[src/rtl/float_mantissa_multiplier.sv]
// -----------------------------------------------------------------------------
// float_mantissa_multiplier
//
// Sequential radix-2 shift-add multiplier for unsigned N-bit significands
// (hidden bit included). Produces the exact 2N-bit product consumed by
// float_normalizer. Operands enter through a valid/ready handshake, the
// product leaves through another one, and the latency is always N edges
// from acceptance to y_valid, independent of the operand values.
//
// Ports
//   clock    in   1    rising-edge clock
//   reset    in   1    synchronous reset, active-high
//   a_valid  in   1    A/B operand pair is valid
//   a_ready  out  1    block can accept operands (IDLE only)
//   A        in   N    multiplicand, unsigned
//   B        in   N    multiplier, unsigned
//   y_valid  out  1    Y holds a finished product (DONE only)
//   y_ready  in   1    consumer accepts Y
//   Y        out  2N   registered product A*B
//
// State   | meaning
// --------+---------------------------------------------------------------
// S_IDLE  | waiting for operands, a_ready=1
// S_BUSY  | one shift-add iteration per cycle, N iterations in total
// S_DONE  | product presented, y_valid=1, held until y_ready
// -----------------------------------------------------------------------------
module float_mantissa_multiplier #(
  parameter int N = 4
) (
  input  logic           clock,
  input  logic           reset,
  input  logic           a_valid,
  output logic           a_ready,
  input  logic [N-1:0]   A,
  input  logic [N-1:0]   B,
  output logic           y_valid,
  input  logic           y_ready,
  output logic [2*N-1:0] Y
);

  localparam int CNT_W = $clog2(N) + 1;
  localparam int PW    = 2 * N;

  if (N < 2) begin : g_bad_n
    $error("float_mantissa_multiplier: N must be >= 2");
  end

  typedef enum logic [1:0] {
    S_IDLE = 2'd0,
    S_BUSY = 2'd1,
    S_DONE = 2'd2
  } state_t;

  state_t           state_q,  state_d;
  logic [N-1:0]     mcand_q,  mcand_d;
  logic [N-1:0]     mplier_q, mplier_d;
  logic [PW-1:0]    acc_q,    acc_d;
  logic [CNT_W-1:0] cnt_q,    cnt_d;
  logic [PW-1:0]    y_q,      y_d;

  logic [PW-1:0]    addend;
  logic             last_iter;

  // Multiplicand weighted by the current iteration index. The counter never
  // exceeds N-1 while BUSY, so the shifted value always fits in 2N bits.
  assign addend    = {{N{1'b0}}, mcand_q} << cnt_q;
  assign last_iter = (cnt_q == CNT_W'(N - 1));

  always_comb begin
    state_d  = state_q;
    mcand_d  = mcand_q;
    mplier_d = mplier_q;
    acc_d    = acc_q;
    cnt_d    = cnt_q;
    y_d      = y_q;

    case (state_q)
      S_IDLE: begin
        if (a_valid) begin
          mcand_d  = A;
          mplier_d = B;
          acc_d    = '0;
          cnt_d    = '0;
          state_d  = S_BUSY;
        end
      end

      S_BUSY: begin
        if (mplier_q[0]) begin
          acc_d = acc_q + addend;
        end
        mplier_d = mplier_q >> 1;
        cnt_d    = cnt_q + CNT_W'(1);
        // The final iteration's partial product is folded into Y on the
        // same edge that enters DONE, so latency stays exactly N edges.
        if (last_iter) begin
          y_d     = acc_d;
          state_d = S_DONE;
        end
      end

      S_DONE: begin
        if (y_ready) begin
          state_d = S_IDLE;
        end
      end

      default: begin
        state_d = S_IDLE;
      end
    endcase
  end

  always_ff @(posedge clock) begin
    if (reset) begin
      state_q  <= S_IDLE;
      mcand_q  <= '0;
      mplier_q <= '0;
      acc_q    <= '0;
      cnt_q    <= '0;
      y_q      <= '0;
    end else begin
      state_q  <= state_d;
      mcand_q  <= mcand_d;
      mplier_q <= mplier_d;
      acc_q    <= acc_d;
      cnt_q    <= cnt_d;
      y_q      <= y_d;
    end
  end

  // Handshake flags are pure functions of state, never of a_valid/y_ready.
  assign a_ready = (state_q == S_IDLE);
  assign y_valid = (state_q == S_DONE);
  assign Y       = y_q;

endmodule

[config.mk]
export PLATFORM = asap7
export DESIGN_NAME = float_mantissa_multiplier
export DESIGN_NICKNAME = d
export VERILOG_FILES = /design/src/rtl/float_mantissa_multiplier.sv
export SDC_FILE = /design/constraint.sdc
export NUM_CORES = 1
export LEC_CHECK = 0
export BUFFER_PORTS_ARGS = -buffer_cell BUFx2_ASAP7_75t_R
export CAP_MARGIN = 20
export CORE_MARGIN = 2
export CORE_UTILIZATION = 60
export CORNER = BC
export CTS_CLUSTER_DIAMETER = 15
export CTS_CLUSTER_SIZE = 28
export DETAILED_ROUTE_END_ITERATION = 6
export GPL_TIMING_DRIVEN = 0
export HOLD_SLACK_MARGIN = 3.0
export PLACE_DENSITY = 0.82
export SETUP_SLACK_MARGIN = 20.0
export SLEW_MARGIN = 20
export SYNTH_ARGS = -nofsm -noshare
export SYNTH_HDL_FRONTEND = slang
export SYNTH_SLANG_ARGS = --single-unit
export TNS_END_PERCENT = 5
[constraint.sdc]
# times in ps, capacitances in fF
create_clock -name clock -period 360 [get_ports clock]
set_clock_uncertainty 5 [all_clocks]
set_input_delay 72 -clock clock [delete_from_list [all_inputs] [get_ports clock]]
set_output_delay 72 -clock clock [all_outputs]
set_load 5 [all_outputs]
### Yosys cells after proc, flatten, opt, wreduce, memory -nomap -nowiden

Cells that the tools add are included.

| storage, ports and cells | value |
|---|---|
| bits in writable memories | 0 |
| memory bits (read-only) | 0 |
| latch bits | 0 |
| memories kept | 0 |
| output and inout port bits | 10 |
| logic and storage cells | 32 |
| flip-flop bits (word level) | 29 |
| input port bits | 12 |

| cells by class | value |
|---|---|
| multiply operators | 0 |
| bitwise operators | 0 |
| shift-type cells | 1 |
| add/sub/neg operators | 2 |
| divide/modulo/power cells | 0 |
| muxes and demuxes | 11 |
| order comparisons | 0 |
| eq/ne operators | 6 |
| reduce and logical (&&, ||, !) cells | 6 |

Operators by type and width:

| kind | count |
|---|---|
| 2-to-1 mux 8 bit | 2 |
| one-hot mux 8 bit (2 select lines) | 1 |
| adder 8 bit | 1 |
| one-hot mux 4 bit (2 select lines) | 1 |
| left shift 4 x 3 -> 8 bit | 1 |
| 2-to-1 mux 2 bit | 3 |
| one-hot mux 2 bit (3 select lines) | 1 |
| one-hot mux 3 bit (2 select lines) | 1 |
| AND reduction 2 bit | 3 |
| 2-to-1 mux 4 bit | 1 |
| != test 2 bit, second input constant | 2 |
| adder 3 x 1 -> 3 bit, second input constant | 1 |
| == test 3 x 2 -> 1 bit, second input constant | 1 |
| 2-to-1 mux 3 bit | 1 |
| AND reduction 3 bit | 1 |
| == test 2 x 1 -> 1 bit, second input constant | 1 |
| == test 2 bit, second input constant | 1 |
| logical NOT 2 bit | 1 |
| != test 2 x 1 -> 1 bit, second input constant | 1 |
| nonzero test 2 bit | 1 |

### Longest topological paths before layout

Gate-level depths: netlist of run 1.

| depth | value |
|---|---|
| depth in word-level cells | 4 |
| mapped depth | 11 |
| depth with buffers taken out | 10 |

### Worst setup path before layout of run 1

No wires, ideal clock.

| path | value |
|---|---|
| path type | flip-flop to flip-flop |
| from | register cnt_q[0] |
| to | register y_q[7] (netlist: Y[7]) |
| arrival time | 257.3 ps |
| period minus slack after synthesis | 277.7 ps |
| path buffers | 1 |
| cell stages (with the launch flop) | 11 |
| setup time | 15.4 ps |
| setup slack | 82.3 ps |
| data required time | 339.6 ps |
| cells stage by stage | DFFHQNx1 > BUFx4f > OA211x2 > OAI21x1 > INVx1 > FAx1 > MAJx2 > AO221x1 > AND4x1 > OA211x2 > AO221x1 |

| on the way | value |
|---|---|
| word-level cells in the longest chain between the ends | 3 |
| elaborated cells between the ends (all ways) | 5 |
| those cells by class | add/sub (1); eq/ne (1); shift (1); mux (1); reduce/logical (1) |

Ends and longest elaborated chain:

| element | line | RTL |
|---|---|---|
| start: declaration | 58 | `logic [CNT_W-1:0] cnt_q, cnt_d;` |
| start signal: assignment | 127 | `cnt_q <= cnt_d;` |
| left shift 4 x 3 -> 8 bit | 66 | `assign addend = {{N{1'b0}}, mcand_q} << cnt_q;` |
| adder 8 bit | 90 | `acc_d = acc_q + addend;` |
| 2-to-1 mux 8 bit | 89 | `if (mplier_q[0]) begin` |
| end signal: assignment | 128 | `y_q <= y_d;` |
| end: declaration | 59 | `logic [PW-1:0] y_q, y_d;` |

Parallel ways exist; a longest one is shown, timed or not.
A chain may end at the register's enable or synchronous reset.

### Worst setup path in the final report of run 1

Ends and elaborated chain as after synthesis.

==> qor.yml, run 1 <==
num_vias: 2425
worstPathMaxFanout: 10
finalCriticalPeriod_ps: 291
p_leak_nw: 23.2
n_fill_cell: 265
cts_resized: 0
vias_per_cell: 7.17
postRouteAntennaNets: 0
ctsHoldBuffers: 0
post_drt_wl_per_cell_um: 1.76
rsz0062_at_grt: "no"
crit_family: "compound AO/OA/AOI/OAI gates"
yosysMostFrequentCell: "DFFHQNx1"
synthFlopType: "DFFHQNx1"
ys_seq_elements: 29
cts_tree: "built"
power_switching_uw: 88.7
port_buffers: 20
postCtsSetupBuffers: 0
cts_max_level: 2
ir_worst_vdd_v: 0.00215
worstPathArrival_ps: 316
max_stage_delay_ps: 54
end_kind: "flip-flop"
post_synth_num_cell_types: 40
grt-ovfl-total: 0
gp_congestion: 0.567
setup_tns_ps: 0
totalWireLength_um: 595
synth_top_area_cell: "DFFHQNx1"
grt_pass1_vias: 2194
syn_area_um2: 32.4
total_power_uw: 290
grt_pass1_wl_um: 1010
synth-seq-area-share_pct: 26.1
worst_slew_pin_slew_ps: 59.1
p_seq_share_pct: 44.8
min_path_type: "reg2reg"
combPwrFrac_pct: 22.6
async_flop_share_pct: 0
post-route-drc-count: 0
hold_viol: 0
synth_area_leaders: "DFFHQNx1, NAND2x1, OA211x2"
max_cap_viol_count: 0
core_area_um2: 51.2
numCtsBuffers: 5
grt_util_all_layers_pct: 5.96
power.density_nw_per_um2: 8010
clk_pin_slew_ps: 24
required_ps: 386
crit_type: "reg2reg"
finalMaxSlewViolations: 0
cts-root-buf: "BUFx2"
synth_top_area_share_pct: 26.1
p_sw_share_pct: 30.6
syn_to_final_growth_pct: 11.7
status: "finished clean"
synthTopCellsByCount: "DFFHQNx1, INVx1, NAND2x1, AND2x2, OA211x2"
hpwl_um: 475
netlist_instances: 258
num_rows: 26
drt_pass1_iterations: 4
timing.hold.ws_ps: 30.5
crit_chain: "BUFx4f > OA211x2 > OAI21x1 > INVx1 > FAx1 > MAJx2 > AO221x1 > AND4x1 > OA211x2 > AO221x1"
slew_headroom_pct: 81.5
grt_max_degree: 11
cts_sinks: 29
timing.fmax_mhz: 3440
syn_avg_cell_area_um2: 0.125
drtIter0Drc: 146
worst-path-buf-inv: 2
antenna_cells: 0
setup_viol: 0
pwr-share-clk_pct: 32.5
drive_above_1_share_pct: 41.3
syn-num-nets: 271
cts_buffer_depth: 2
die_area_um2: 129
clock_latency_ps: 38
hold_path_depth: 1
r2r_cells: 10
die-width_um: 11.3
ys_warn_count: 1
start_util_pct: 63.2
min_period_over_period_pct: 80.7
ios: 22
cp.depth: 10
final_nets: 298
start_kind: "flip-flop"
die_h_um: 11.3
cp_slowest_cell: "DFFHQNx1"
p_int_uw: 201
[placed cells by master, fill, tap and decap left out, types with 5 or more instances in the layout]
cell type and count:
BUFx2 35, DFFHQNx1 29, INVx1 27, NAND2x1 24, AND2x2 18, OA211x2 16
OA21x2 14, OR3x1 12, AO21x1 10, OAI21x1 9, NOR2x1 8, AND3x1 7
AND4x1 7, AOI211x1 6, AO221x1 6, OAI22x1 6, OA31x2 5
[through the flow]
stage	setup WS (ps)	area, um^2	std cells	utilization (%)
after floorplan	82.3	32.4	258	-
after global placement	69.8	35.3	330	69.1
after detailed placement	68.9	35.3	330	69.1
after CTS	72.5	36.2	338	70.7
after global routing	65.6	36.2	338	70.7
final	69.4	36.2	338	70.7
[metal layers]
metal | vias up | share of wire (%) | routed length (um) | track usage [%]
M5 | 0 | 2.5 | 15 | 1.44
M2 | 1323 | 40 | 237 | 13.2
M7 | - | 0 | 0 | 0
M6 | 0 | 0 | 0 | 0
M4 | 17 | 7.4 | 44 | 2.26
M3 | 99 | 50 | 297 | 11.9
M1 | 986 | - | - | -
[logic make-up (layout without fill, tap and decap cells)]
logic type	after synthesis	in the layout	share of synthesized area [%]
fa+ha+maj	3	3	1.44
xor+xnor	5	5	2.48
flops	29	29	26.1
simple gates	83	83	23.3
buf+inv	45	73	8.42
compound gates	93	93	38.2
[registers in the layout (all words and copies together) (netlist names)]
name and cells:
mcand_q 4, acc_q 8, state_q 2, cnt_q 3
Y 8, mplier_q 4
[path summary, 6_finish.rpt]
| kind | from | end | slack, ps |
|---|---|---|---|
| max | cnt_q[0] | Y[7] | 69 |
| min reg2reg | Y[4] | Y[4] | 31 |
| max reg2reg | cnt_q[0] | Y[7] | 69 |
| min | Y[4] | Y[4] | 31 |
[layout make-up]
class | instances | area (um^2) | area share, %
flip-flops and latches | 29 | 8.46 | 23.4
repair buffers | 20 | 1.46 | 4.03
clock buffers | 7 | 0.714 | 1.98
plain buffers | 16 | 1.43 | 3.95
well taps | 52 | 1.52 | 4.19
clock inverters | 1 | 0.102 | 0.282
multi-input cells | 184 | 21.2 | 58.6
inverters | 29 | 1.30 | 3.59
[power groups by stage]
| stage | sequential, mW | clock (mW) | combinational (mW) |
|---|---|---|---|
| after global placement | 0.135 | 0 | 0.0649 |
| after global routing | 0.130 | 0.0990 | 0.0682 |
| after floorplan | 0.134 | 0 | 0.0573 |
| after CTS | 0.130 | 0.0950 | 0.0654 |
| final | 0.130 | 0.0943 | 0.0655 |
| after detailed placement | 0.135 | 0 | 0.0652 |
Note: power is estimated with default switching activity, not from simulation.
==> run 2: changes to the inputs <==
==> constraint.sdc (replaced) <==
# times in ps, capacitances in fF
create_clock -name clock -period 290 [get_ports clock]
set_clock_uncertainty 5 [all_clocks]
set_input_delay 58 -clock clock [delete_from_list [all_inputs] [get_ports clock]]
set_output_delay 58 -clock clock [all_outputs]
set_load 5 [all_outputs]
==> run 2 against run 1 <==
  * Sequential share of layout area shrank 0.64 points
  * Register-to-register slack worse by 46 ps
  * Non-clock buffer count rose by 11
  * Via count is 4.5% higher
  * Critical endpoint unchanged
  * Worst hold slack worse by 0.48 ps
  * Worst setup slack worse by 46 ps
  * Largest power group unchanged
==> qor.yml, run 2 (synthesis results as in run 1) <==
die-width_um: 11.3  # unchanged
postRouteAntennaNets: 0  # unchanged
clock_latency_ps: 38  # about the same
power.density_nw_per_um2: 9860  # was 8010 nW/um^2
dp_cells: 330  # unchanged
rsz0062_at_grt: "yes"  # was no
wl_m4_um: 52  # was 44 um
cts_max_level: 2  # unchanged
finalMaxSlewViolations: 0  # unchanged
hpwl_um: 487  # was 475 um
ios: 22  # unchanged
num_rows: 26  # unchanged
die_area_um2: 129  # unchanged
post_drt_wl_per_cell_um: 1.85  # was 1.76 um
drt_pass1_iterations: 4  # unchanged
final_cell_mix: "BUFx2, DFFHQNx1, INVx1"  # unchanged
gp_congestion: 0.553  # was 0.567
worst_slew_pin_slew_ps: 61.1  # was 59.1 ps
vias_per_cell: 7.26  # was 7.17
wl_m3_um: 336  # was 297 um
core_area_um2: 51.2  # unchanged
worstPathArrival_ps: 292  # was 316 ps
port_buffers: 20  # unchanged
grt_max_degree: 11  # unchanged
crit_type: "reg2reg"  # unchanged
max_cap_viol_count: 0  # unchanged
cts-root-buf: "BUFx2"  # unchanged
cts_tree: "built"  # unchanged
clk_pin_slew_ps: 24  # about the same
setup_viol: 0  # unchanged
final_nets: 309  # was 298
drtIter0Drc: 75  # was 146
stdcell_count: 349  # was 338
timing.fmax_mhz: 3750  # was 3440 MHz
cts_sinks: 29  # unchanged
grt-ovfl-total: 0  # unchanged
post-route-drc-count: 0  # unchanged
end_kind: "flip-flop"  # unchanged
m2_length_um: 243  # was 237 um
hold_viol: 0  # unchanged
grt_util_all_layers_pct: 6.10  # was 5.96%
status: "finished clean"  # unchanged
required_ps: 316  # was 386 ps
min_path_type: "in2reg"  # was reg2reg
layout_commonest_cell: "BUFx2"  # unchanged
antenna_cells: 0  # unchanged
totalWireLength_um: 644  # was 595 um
die_h_um: 11.3  # unchanged
worstPathMaxFanout: 4  # was 10
numCtsBuffers: 5  # unchanged
p_leak_nw: 25.0  # was 23.2 nW
num_vias: 2533  # was 2425
n_fill_cell: 272  # was 265
setup_tns_ps: 0  # unchanged
start_kind: "flip-flop"  # unchanged
finalCriticalPeriod_ps: 266  # was 291 ps
cts_buffer_depth: 2  # unchanged
slew_headroom_pct: 80.9  # was 81.5%
ir_worst_vdd_v: 0.00257  # was 0.00215 V
min_period_over_period_pct: 91.9  # was 80.7%
start_util_pct: 63.2  # unchanged
grt_pass1_vias: 2233  # was 2194
syn_to_final_growth_pct: 15.3  # was 11.7%
grt_pass1_wl_um: 1020  # was 1010 um
drive_above_1_share_pct: 44.8  # was 41.3%
timing.hold.ws_ps: 30.1  # was 30.5 ps
## run 2: cell types whose count changed in the layout (fill, tap and decap cells not counted)
| cell | previous run | this run |
|---|---|---|
| BUFx4f | 3 | 2 |
| BUFx2 | 35 | 36 |
| BUFx6f | 2 | 5 |
| AND4x2 | 0 | 1 |
| DFFHQNx1 | 29 | 27 |
| AO21x1 | 10 | 9 |
| DFFHQNx2 | 0 | 2 |
| AND4x1 | 7 | 6 |
| AO21x2 | 1 | 2 |
| BUFx3 | 2 | 10 |
## run 2: layer usage
metal  vias to the layer above  track usage (%)  part of all wire, %
M7                           -                0                    0
M5                           0             1.48                  1.9
M6                           0                0                    0
M2                        1372             12.9                   38
M4                          17             2.17                  8.1
M1                        1008                -                    -
M3                         136             12.8                   52
## run 2: where the power goes
part / internal [mW] / total [mW] / switching [mW]
clock network: 0.0575 / 0.117 / 0.0599
registers: 0.156 / 0.161 / 0.00470
logic: 0.0417 / 0.0896 / 0.0478
total: 0.255 / 0.368 / 0.112
## run 2: path summary, 6_finish.rpt
path	startpoint	endpoint	slack [ps]	cells after the start
max	cnt_q[0]	Y[7]	24	11
max reg2reg	cnt_q[0]	Y[7]	24	11
min	y_ready	state_q[1]	30	3
min reg2reg	Y[4]	Y[4]	31	1
## run 2: area by class of cell
cell class	instances	area, um^2	area share [%]
Clock buffer	7	0.714	1.91
Tap cell	52	1.52	4.06
Sequential cell	29	8.49	22.7
Timing Repair Buffer	31	2.52	6.76
Buffer	16	1.46	3.91
Inverter	29	1.30	3.48
Multi-Input combinational cell	184	21.2	56.9
Clock inverter	1	0.102	0.274
## run 2: worst max-delay path, stage by stage, from the launching register on
cell,delay [ps]
DFFHQNx2,51
BUFx3,18
NOR2x1,12
AND2x2,19
OAI21x1,10
INVx1,10
FAx1,21
MAJx2,24
AO221x1,21
AND4x2,31
OA211x2,21
AO221x1,15
## run 2: through the flow
step / power, mW / area [um^2] / utilization [%] / worst slack [ps]
2_1_floorplan: 0.238 / 32.4 / - / 24.9
3_5_place_dp: 0.249 / 35.4 / 69.1 / 11.6
4_1_cts: 0.363 / 36.6 / 71.6 / 20.9
6_report: 0.368 / 37.3 / 72.9 / 23.6
3_3_place_gp: 0.248 / 35.4 / 69.1 / 13.1
5_1_grt: 0.378 / 37.3 / 72.9 / 19.0
## run 2: timing repair
item / 4_1_cts / 5_1_grt
pin swaps: 1 / 5
resized for setup: 1 / 2
hold buffers: 0 / 0
cloned: 0 / 1
setup buffers: 4 / 6
endpoints found under the setup margin: 4 / 6
